<file path="src/rtl/detect_log_pkg.sv">
// Shared defaults and the saturating-counter helper for the detector event logger.
package detect_log_pkg;

   localparam int TS_W_DEF  = 16;
   localparam int DEPTH_DEF = 4;
   localparam int CNT_W_DEF = 8;

   // Callers pass their counter's all-ones value as max, so one helper serves any width up to 32.
   function automatic logic [31:0] sat_inc(input logic [31:0] v, input logic [31:0] max);
      return (v >= max) ? max : v + 32'd1;
   endfunction

endpackage

</file>
<file path="src/rtl/event_fifo.sv">
// Small circular FIFO for logged events: a push is visible one cycle later, with no fall-through.
// A pop in the same edge frees a slot for a push even when full; flush empties the FIFO and overrides both.
module event_fifo #(
   parameter int W     = 16,
   parameter int DEPTH = 4
) (
   input  logic                     clk,
   input  logic                     rst,
   input  logic                     flush,
   input  logic                     push,
   input  logic                     pop,
   input  logic [W-1:0]             din,
   output logic [W-1:0]             dout,
   output logic                     empty,
   output logic                     full,
   output logic [$clog2(DEPTH):0]   level
);

   localparam int AW = $clog2(DEPTH);
   localparam logic [AW:0] PTR_ONE = {{AW{1'b0}}, 1'b1};

   logic [W-1:0] mem [DEPTH];
   logic [AW:0]  wr_ptr;
   logic [AW:0]  rd_ptr;
   logic         do_push;
   logic         do_pop;

   // The extra wrap bit distinguishes full from empty when the addresses match.
   assign empty   = (wr_ptr == rd_ptr);
   assign full    = (wr_ptr[AW-1:0] == rd_ptr[AW-1:0]) && (wr_ptr[AW] != rd_ptr[AW]);
   assign do_pop  = pop & ~empty;
   assign do_push = push & (~full | do_pop);
   assign level   = wr_ptr - rd_ptr;
   assign dout    = empty ? '0 : mem[rd_ptr[AW-1:0]];

   always_ff @(posedge clk or posedge rst) begin
      if (rst) begin
         wr_ptr <= '0;
         rd_ptr <= '0;
      end else if (flush) begin
         wr_ptr <= '0;
         rd_ptr <= '0;
      end else begin
         if (do_push) wr_ptr <= wr_ptr + PTR_ONE;
         if (do_pop)  rd_ptr <= rd_ptr + PTR_ONE;
      end
   end

   always_ff @(posedge clk) begin
      if (do_push && !flush) mem[wr_ptr[AW-1:0]] <= din;
   end

endmodule

</file>
<file path="src/rtl/detect_event_logger.sv">
// Timestamps 1011-detector hits into a FIFO read with rd_valid/rd_ready, one cycle push-to-visible; full drops count.
// HIT_GAP_EN stores cycles since the previous hit instead of the absolute timestamp.
module detect_event_logger
   import detect_log_pkg::*;
#(
   parameter int TS_W  = TS_W_DEF,
   parameter int DEPTH = DEPTH_DEF,
   parameter int CNT_W = CNT_W_DEF
) (
   input  logic                     clk,
   input  logic                     rst,
   input  logic                     hit,
   input  logic                     clr,
   input  logic                     rd_ready,
   output logic                     rd_valid,
   output logic [TS_W-1:0]          rd_data,
   output logic [$clog2(DEPTH):0]   level,
   output logic                     overflow,
   output logic [CNT_W-1:0]         hit_cnt,
   output logic [CNT_W-1:0]         drop_cnt
);

   localparam logic [CNT_W-1:0] CNT_MAX = '1;

   logic [TS_W-1:0] ts;
   logic [TS_W-1:0] entry;
   logic            fifo_empty;
   logic            fifo_full;
   logic            push;
   logic            pop;
   logic            drop;

   // clr wins over any hit or pop on the same edge.
   assign push = hit & ~clr;
   assign pop  = rd_ready & ~clr;
   assign drop = push & fifo_full & ~pop;

   always_ff @(posedge clk or posedge rst) begin
      if (rst) ts <= '0;
      else     ts <= ts + TS_W'(1);
   end

`ifdef HIT_GAP_EN
   logic [TS_W-1:0] gap;

   always_ff @(posedge clk or posedge rst) begin
      if (rst)              gap <= '0;
      else if (clr)         gap <= '0;
      else if (hit)         gap <= TS_W'(1);
      else if (gap != '1)   gap <= gap + TS_W'(1);
   end

   assign entry = gap;
`else
   assign entry = ts;
`endif

   event_fifo #(.W(TS_W), .DEPTH(DEPTH)) u_fifo (
      .clk   (clk),
      .rst   (rst),
      .flush (clr),
      .push  (push),
      .pop   (pop),
      .din   (entry),
      .dout  (rd_data),
      .empty (fifo_empty),
      .full  (fifo_full),
      .level (level)
   );

   assign rd_valid = ~fifo_empty;

   always_ff @(posedge clk or posedge rst) begin
      if (rst) begin
         overflow <= 1'b0;
         hit_cnt  <= '0;
         drop_cnt <= '0;
      end else if (clr) begin
         overflow <= 1'b0;
         hit_cnt  <= '0;
         drop_cnt <= '0;
      end else begin
         if (push) hit_cnt <= CNT_W'(sat_inc(32'(hit_cnt), 32'(CNT_MAX)));
         if (drop) begin
            overflow <= 1'b1;
            drop_cnt <= CNT_W'(sat_inc(32'(drop_cnt), 32'(CNT_MAX)));
         end
      end
   end

endmodule

</file>
<file path="config.mk">
export PLATFORM = ihp-sg13g2
export DESIGN_NAME = detect_event_logger
export DESIGN_NICKNAME = d
export VERILOG_FILES = /design/src/rtl/detect_log_pkg.sv /design/src/rtl/event_fifo.sv /design/src/rtl/detect_event_logger.sv
export SDC_FILE = /design/constraint.sdc
export NUM_CORES = 1
export LEC_CHECK = 0
export BUFFER_PORTS_ARGS = -buffer_cell sg13g2_buf_2
export CAP_MARGIN = 25
export CELL_PAD_IN_SITES_DETAIL_PLACEMENT = 0
export CELL_PAD_IN_SITES_GLOBAL_PLACEMENT = 1
export CORE_ASPECT_RATIO = 0.7
export CORE_UTILIZATION = 45
export CTS_CLUSTER_SIZE = 8
export DETAILED_ROUTE_END_ITERATION = 16
export PLACE_DENSITY = 0.7
export SETUP_SLACK_MARGIN = 0.1
export SKIP_LAST_GASP = 1
export SLEW_MARGIN = 10
export SYNTH_ARGS = -nofsm -noshare
export SYNTH_HDL_FRONTEND = slang
export SYNTH_HIERARCHICAL = 1
export SYNTH_SLANG_ARGS = --single-unit
</file>
<file path="constraint.sdc">
create_clock -name clk -period 1.65 [get_ports clk]
set_clock_uncertainty 0.1 [all_clocks]
set_input_delay 0.0825 -clock clk [delete_from_list [all_inputs] [get_ports clk]]
set_output_delay 0.0825 -clock clk [all_outputs]
set_load 0.01 [all_outputs]
</file>
==> flow_summary.yaml, run 1 <==
outcome:
  status: "complete, but fails checks"
  violations: "max-fanout violations"
sta:
  max_slew_margin: 0.8872
  setup-tns-final_ns: 0
  setup_viol: 0
  tightest_slew_ns: 0.2829
  max_freq_ghz: 0.6872
  timing.final.crit_share: 0.8820
  slew_violations: 0
  drv_fanout: 1
  min_period_ns: 1.455
  hold_viol_final: 0
  rsz0062_at_grt: "no"
critical_path:
  critical_path_class: "flop to output port"
  cp-start-kind: "flop"
  end_kind: "output port"
  arrival_ns: 1.27
  cp.required_ns: 1.47
  cp_max_fo: 8
final_layout:
  multi_input_area_sq_um: 3451
  syn_to_final_growth_pct: 22.11
  design_area_sq_um: 10780
  fin_nets: 539
  regArea_sq_um: 5049
  antenna_cells: 0
  drive_gt1_frac: 0.1793
  fillerInstances: 1003
yosys:
  yosysSeqAreaShare: 0.5714
  synth_seq_cells: 103
  yosys.area.top_type: "dfrbpq_1"
  synth_top_area_frac: 0.5714
  syn_avg_cell_area_sq_um: 23.49
  synthCells: 376
  synth.cell_area_sq_um: 8831
  ys.flop_type: "dfrbpq_1"
  synth_commonest_cells: "dfrbpq_1 (103), mux2_1 (65), a21oi_1 (19), and2_1 (19)"
  synthTopCellsByArea: "dfrbpq_1 (57%), mux2_1 (13%), mux4_1 (6.9%)"
  synth.distinct_cells: 34
  yosysMostFrequentCell: "dfrbpq_1"
  synth_warnings: 4
floorplan:
  die-area_sq_um: 30810
  rows: 30
  initial_core_util: 0.4662
  pin_count: 42
  die_w_microns: 202.4
  tap_cells: 0
  die_h_microns: 152.2
  coreArea_sq_um: 18940
route:
  drc: 0
  ant_nets: 0
  routed_via_density: 5.845
  finalWirelength_mm: 14.50
  drt_iter0_drc: 137
  drt_pass1_iterations: 4
  wl_per_cell_microns: 26.79
  dr_total_vias: 3162
grt:
  overflow: 0
  grt_pass1_vias: 3450
  grt_pass1_wl_mm: 22.95
  grt_use_metal4: 0
  gr-max-usage-layer: "Metal2"
  antenna_found_initial: 0
  grt_use_metal3: 0.1200
  grt_usage: 0.06525
  grt_max_degree: 17
  gr-usage-metal2: 0.1428
power_and_ir_drop:
  vdd_ir_drop_max_mv: 5.317
  power_density_nw_per_um2: 555.4
  leakage_nw: 576.8
placed_design:
  io_buffers: 41
  gp_congestion: 0.4700
  hpwlAfterDp_mm: 10.65
  dpl_cell_area_sq_um: 9803
worst_hold_path:
  hp-class: "input port to flop"
clocking:
  ctsRootBufferMaster: "buf_8"
  clk_pin_slew_ns: 0.03
  cts_buffers: 17
  cts.sink_count: 103
  clk_latency_ns: 0.30
  cts_buffer_depth: 2
  htree_levels: 4
  cts_tree: "built"
job:
  maxCapViolations: 0
## per-layer routing
layer	wire [microns]	vias to the layer above
Metal1	-	1690
Metal2	7085	1458
Metal3	7335	14
Metal4	74	0
Metal5	0	-
## report_power, final
group / total (W) / switching [W] / internal [W]
clock network: 0.00220 / 0.000734 / 0.00147
logic: 0.000288 / 0.000130 / 0.000157
registers: 0.00350 / 0.0000285 / 0.00347
## final timing paths
path / startpoint / endpoint / slack, ns / cells past startpoint
max: u_fifo/wr_ptr[1] / rd_data[6] / 0.19 / 6
min: clr / hit_cnt[7] / 0.03 / 3
max reg2reg: u_fifo/rd_ptr[2] / u_fifo/mem[0][6] / 0.22 / 7
min reg2reg: overflow / overflow / 0.20 / 2
max in group asynchronous: rst / drop_cnt[1] / 1.02 / 4
min in group asynchronous: rst / u_fifo/wr_ptr[2] / 0.05 / 2
## what timing repair did
action                                 CTS  global route
endpoints found under the hold margin    2             0
setup endpoints to repair               17            51
pin swaps                                1             4
hold buffers                             1             0
cloned                                   0             0
setup buffers                            2             9
gates resized for setup                  8            10
## cells in the final DEF (no fill, tap or decap), types with 14 or more instances in the layout
cell      count
inv_1        25
buf_16       16
nand2_1      14
mux4_1       16
dfrbpq_1    101
buf_1        28
mux2_1       65
xnor2_1      14
buf_2        50
nor3_1       14
tiehi        64
and2_1       19
a21oi_1      19
nor2_1       15
## worst max-delay path: stages (launching register included)
cell,delay (ns)
dfrbpq_1,0.26
xnor2_1,0.15
nand3_1,0.16
buf_2,0.14
buf_4,0.11
and2_1,0.08
buf_2,0.08
## per-stage QoR
| stage | utilization | hold slack [ns] | total power, W | setup WS, ns | instances |
|---|---|---|---|---|---|
| after detailed placement | 0.5175 | 0.1888 | 0.003801 | 0.1419 | 503 |
| final | 0.5693 | 0.02708 | 0.005989 | 0.1948 | 541 |
| after global routing | 0.5693 | 0.02229 | 0.006147 | 0.1037 | 541 |
| after global placement | 0.5175 | 0.1886 | 0.003799 | 0.1859 | 503 |
| after floorplan | - | 0.04122 | 0.003721 | 0.1825 | 439 |
| after CTS | 0.5625 | 0.01102 | 0.006018 | 0.1013 | 532 |
## logic make-up after synthesis
logic type,after synthesis,share of synthesized area
XOR/XNOR,21,0.03452
other,1,0.0008219
multiplexers,83,0.2071
flip-flops,103,0.5714
AND/OR/NAND/NOR,108,0.1210
buffers and inverters,33,0.03698
AO/OA/AOI/OAI,27,0.02815
## final cells by class
class,count,share of cell area
flip-flops and latches,103,0.4683
multi-input cells,239,0.3200
repair buffers,92,0.08582
clock buffers,17,0.06949
tie cells,64,0.04308
inverters,17,0.008750
clock inverters,9,0.004543
## flip-flops by register name, indices dropped and copies added, names as in the netlist
register and count:
overflow 1, u_fifo/wr_ptr 3, u_fifo/mem 64, drop_cnt 8, entry 16, u_fifo/rd_ptr 3, hit_cnt 8
Power figures use the tool's default switching activity.
==> inputs of run 2 (changes only) <==
- PLACE_DENSITY: 0.7 -> 0.73
- clock period: 1.65 -> 1.2 ns (I/O delays scaled with it)
==> run 2 against run 1 <==
The run ends with max-fanout violations, negative setup slack unresolved. Final cell count rose by 8.7%. Hold slack improved by 0.00062 ns. Final area rose by 7.6%. Core utilization rose by 4.3 points. Sequential share of layout area fell by 3.2 points.
==> flow_summary.yaml, run 2 (synthesis gave the netlist of run 1 again) <==
route:
  ant_nets: 0
  finalWirelength_mm: 15.37
  drt_iter0_drc: 103
  wl_per_cell_microns: 26.14
  routed_via_density: 5.617
  drc: 0
  dr_total_vias: 3303
  drt_pass1_iterations: 4
final_layout:
  drive_gt1_frac: 0.2330
  antenna_cells: 0
  final_common_cell: "dfrbpq_1"
  layout_common_cells: "dfrbpq_1 (96), mux2_1 (65), tiehi (64), buf_2 (53), buf_1 (53)"
  final_cells: 588
  fin_nets: 586
  largest_reg_flops: 64
  syn_to_final_growth_pct: 31.40
  post-route-util: 0.6125
sta:
  timing.final.crit_share: 1.199
  max_slew_margin: 0.9028
  whs_ns: 0.02771
  drv_fanout: 1
  max_freq_ghz: 0.6948
  setup_viol: 97
  tightest_slew_ns: 0.2438
  setup-tns-final_ns: -15.66
  setup_ws_ns: -0.2393
  slew_violations: 0
  hold_viol_final: 0
  min_period_ns: 1.439
  rsz0062_at_grt: "yes"
floorplan:
  pin_count: 42
  die_h_microns: 152.2
  coreArea_sq_um: 18940
  rows: 30
  die-area_sq_um: 30810
  die_w_microns: 202.4
  tap_cells: 0
  initial_core_util: 0.4662
placed_design:
  place_inst: 534
  gp_congestion: 0.4682
  io_buffers: 41
  hpwlAfterDp_mm: 11.01
clocking:
  clk_pin_slew_ns: 0.03
  htree_levels: 4
  clk_latency_ns: 0.30
  cts_tree: "built"
  ctsRootBufferMaster: "buf_8"
  cts_buffers: 17
  cts.sink_count: 103
  cts_buffer_depth: 2
power_and_ir_drop:
  leakage_nw: 548.3
  pwr-share-clk: 0.363
  p_switching_w: 0.001271
  p_seq_frac: 0.575
  internal-power_w: 0.007110
  switching_share: 0.1516
  pwr-share-comb: 0.062
  power_density_nw_per_um2: 722.3
  vdd_ir_drop_max_mv: 4.527
  power_w: 0.008381
critical_path:
  cp-start-kind: "flop"
  cp_max_fo: 6
  arrival_ns: 1.28
  cp.required_ns: 1.04
  end_kind: "output port"
  critical_path_class: "flop to output port"
  r2r_cells: 10
worst_hold_path:
  hp-class: "input port to asynchronous set/reset pin"
grt:
  grt_usage: 0.06880
  grt_pass1_vias: 3631
  overflow: 0
  grt_pass1_wl_mm: 24.18
  grt_max_degree: 17
  antenna_found_initial: 0
job:
  maxCapViolations: 0
outcome:
  status: "complete, but fails checks"
  violations: "max-fanout violations, negative setup slack"
-- run 2: cell count changes in the layout (fill, tap and decap cells not counted), sizes merged --
cell,delta
dlygate4sd3,+2
buf,+45
-- run 2: final cells by class --
type | instances | area [sq um]
clock buffers | 17 | 749.3
clock inverters | 9 | 48.99
fillers | 923 | 7339
inverters | 17 | 112.5
multi-input cells | 239 | 3518
flip-flops and latches | 103 | 5059
tie cells | 64 | 464.5
repair buffers | 139 | 1651
-- run 2: final timing paths --
check	startpoint	endpoint	slack [ns]
worst min register to register	entry[6]	entry[6]	0.21
worst max register to register	u_fifo/wr_ptr[2]	drop_cnt[6]	-0.24
worst max-delay path	u_fifo/wr_ptr[2]	rd_data[2]	-0.24
worst min-delay path	rst	u_fifo/wr_ptr[2]	0.03
min in group clk	clr	u_fifo/rd_ptr[2]	0.06
max in group asynchronous	rst	drop_cnt[1]	0.66
-- run 2: metal layers --
metal / GRT usage / wire (microns)
Metal2: 0.1597 / 8044
Metal3: 0.1196 / 7258
Metal4: 0 / 70
Metal5: 0 / 0
-- run 2: metrics by stage --
stage                     worst slack [ns]  cell area [sq um]
after CTS                          -0.2245              11410
after floorplan                    -0.2339               9317
after global routing               -0.3593              11600
after detailed placement           -0.1407              10130
after global placement             -0.1187              10130
final                              -0.2393              11600
-- run 2: power groups by stage --
stage	clock, W	combinational (W)	sequential (W)
finish	0.00304	0.000523	0.00482
global route	0.00321	0.000568	0.00482
CTS	0.00308	0.000465	0.00482
detailed placement	0	0.000400	0.00486
global placement	0	0.000394	0.00485
floorplan	0	0.000274	0.00484
-- run 2: what timing repair did --
item | 4_1_cts | 5_1_grt
resized for setup | 46 | 22
pin swaps | 20 | 12
gates cloned | 0 | 0
setup buffers | 18 | 7
hold endpoints to repair | 6 | 0
hold buffers | 3 | 0
setup endpoints to repair | 99 | 107
-- run 2: critical path: stages (launching register included) --
cell and delay, ns:
dfrbpq_2 0.20, xnor2_1 0.10, buf_1 0.10, buf_2 0.08
nand3_1 0.13, buf_4 0.14, buf_8 0.09, and2_1 0.07
buf_2 0.08
==> inputs of run 3 (changes only) <==
- ABC_AREA: default -> 1
- PLACE_DENSITY: 0.73 -> 0.74
- clock period: 1.2 -> 1.5 ns (I/O delays scaled with it)
==> run 3 against run 2 <==
First-iteration DRC count is 67% higher. The run ends with max-fanout violations unresolved. Register-to-register slack better by 0.31 ns. Critical path type is now flop to flop. Final area is 4.4% higher. Highest routed layer is now Metal5. Total power is 4.7% lower.
==> flow_summary.yaml, run 3 <==
outcome:
  status: "complete, but fails checks"
  violations: "max-fanout violations"
final_layout:
  design_area_sq_um: 12120
  layout_common_cells: "nand2_1 (131), dfrbpq_1 (94), inv_1 (87), buf_1 (66), tiehi (64)"
  antenna_cells: 0
  fin_nets: 818
  largest_reg_flops: 64
  drive_gt1_frac: 0.1840
  final_common_cell: "nand2_1"
  fillerInstances: 1072
  syn_to_final_growth_pct: 30.20
floorplan:
  pin_count: 42
  rows: 31
  coreArea_sq_um: 20080
  die-area_sq_um: 32130
  die_w_microns: 206.9
  tap_cells: 0
  initial_core_util: 0.4634
  die_h_microns: 155.3
route:
  drc: 0
  drt_iter0_drc: 172
  finalWirelength_mm: 19.02
  ant_nets: 0
  drt_pass1_iterations: 4
  routed_via_density: 5.406
  dr_total_vias: 4465
  wl_per_cell_microns: 23.03
critical_path:
  cpLargestDelayFamily: "simple AND/OR/NAND/NOR gates"
  end_kind: "flop"
  reg2reg_slack_ns: 0.08
  path_cells: "xnor2_1, nand2_2, buf_1, nor2_2, nand3_1, nor2_2, buf_1, inv_2, a21oi_2, a21o_1"
  cp-start-kind: "flop"
  r2r_cells: 10
  crit_slowest_cell: "dfrbpq_2"
  arrival_ns: 1.51
  critPathLaunch: "u_fifo/rd_ptr[1]"
  path_depth: 10
  worstSetupEndpoint: "drop_cnt[0]"
  r2r_end: "drop_cnt[0]"
  max_stage_delay_ns: 0.20
  cp.required_ns: 1.59
  path_buf_inv: 3
  r2r-start: "u_fifo/rd_ptr[1]"
  critical_path_class: "flop to flop"
  cp_max_fo: 5
sta:
  setup_viol: 0
  rsz0062_at_grt: "yes"
  max_slew_margin: 0.8973
  max_freq_ghz: 0.7019
  min_period_ns: 1.425
  drv_fanout: 1
  timing.final.crit_share: 0.9498
  tightest_slew_ns: 0.2576
  setup_ws_ns: 0.07537
  slew_violations: 0
  hold_viol_final: 0
power_and_ir_drop:
  leakage_nw: 572.8
  power_density_nw_per_um2: 659.3
  power_w: 0.007988
  vdd_ir_drop_max_mv: 7.323
yosys:
  ys.flop_type: "dfrbpq_1"
  yosysMostFrequentCell: "nand2_1"
  synth.distinct_cells: 25
  yosysSeqAreaShare: 0.5422
  synth_commonest_cells: "nand2_1 (139), dfrbpq_1 (103), inv_1 (81), o21ai_1 (62), nand3_1 (56)"
  synth_seq_cells: 103
  yosys.area.top_type: "dfrbpq_1"
  synth.cell_area_sq_um: 9306
  synth_top_area_frac: 0.5422
  syn_avg_cell_area_sq_um: 15.38
  synthCells: 605
  synth_warnings: 4
  synthTopCellsByArea: "dfrbpq_1 (54%), nand2_1 (11%), o21ai_1 (6.0%)"
placed_design:
  pre_cts_ws_ns: -0.09027
  io_buffers: 41
  gp_congestion: 0.4770
  hpwlAfterDp_mm: 14.27
  dpl_cell_area_sq_um: 10350
clocking:
  clk_latency_ns: 0.30
  clk_pin_slew_ns: 0.03
  cts_tree: "built"
  cts_buffer_depth: 2
  cts.sink_count: 103
  htree_levels: 4
  cts_buffers: 17
  ctsRootBufferMaster: "buf_8"
grt:
  antenna_found_initial: 0
  grt_usage: 0.08028
  grt_pass1_vias: 4526
  grt_max_degree: 17
  grt_pass1_wl_mm: 29.25
  overflow: 0
worst_hold_path:
  hp-class: "input port to flop"
job:
  maxCapViolations: 0
## run 3: changes by cell type after synthesis, sizes merged, moves of 33 or more
cell   previous run  this run
nand3            12        56
nand2            14       142
nor2             15        48
o21ai             7        62
inv              17        81
mux2             67         0
## run 3: cell type report
class	instances	area, sq um	share of cell area
timing repair buffer	153	1725	0.1424
clock buffer	23	792.9	0.06544
tie	64	464.5	0.03833
multi-input combinational	393	3573	0.2948
sequential	103	5062	0.4178
clock inverter	9	48.99	0.004043
inverter	81	450.0	0.03714
## run 3: worst reg2reg max path, delay by kind of cell (launching register included)
kind / cells / stage delay (ns)
simple gates: 4 / 0.50
buf+inv: 3 / 0.24
flops: 1 / 0.20
xor+xnor: 1 / 0.16
compound gates: 2 / 0.12
## run 3: per-stage QoR
step,hold slack (ns),util,cells,setup TNS [ns]
after floorplan,0.02772,-,668,0
after global placement,0.1550,0.5153,749,-0.1012
after detailed placement,0.1626,0.5153,749,-0.3598
after CTS,0.006672,0.5727,795,0
after global routing,0.1148,0.6034,826,-0.09982
final,0.09921,0.6034,826,0
## run 3: timing repair
| item | 4_1_cts | 5_1_grt |
|---|---|---|
| cloned | 0 | 0 |
| gates resized for setup | 43 | 60 |
| pin swaps | 8 | 31 |
| hold buffers | 3 | 0 |
| endpoints found under the setup margin | 64 | 97 |
| hold endpoints to repair | 9 | 0 |
| setup buffers | 11 | 31 |
## run 3: kinds of logic (layout without fill, tap and decap cells)
kind of cell	after synthesis	count (layout)	share of synthesized area
xor+xnor	18	18	0.02808
buf+inv	108	266	0.08286
compound gates	105	105	0.1127
simple gates	270	270	0.2334
other cells	1	64	0.0007799
flops	103	103	0.5422
## run 3: where the power goes
part	switching [W]	total, W	internal (W)
clock network	0.000843	0.00250	0.00166
logic	0.000713	0.00133	0.000614
registers	0.0000914	0.00416	0.00407
## run 3: how the worst min path moves through the flow
stage	slack, ns	end	from	depth (start not counted)
floorplan	0.03	hit_cnt[7]	clr	1
global placement	0.15	hit_cnt[7]	clr	2
detailed placement	0.16	hit_cnt[7]	clr	2
CTS	0.007	drop_cnt[7]	rd_ready	6
global route	0.11	drop_cnt[6]	rd_ready	6
finish	0.1	drop_cnt[6]	rd_ready	6
## run 3: layer usage
layer   part of all wire  vias up  GRT usage  wire length (microns)
Metal3              0.48       37     0.1445                   9138
Metal1                 -     2415          -                      -
Metal4            0.0084        2          0                    160
Metal2              0.51     2011     0.1794                   9714
Metal5           0.00037        -          0                      7
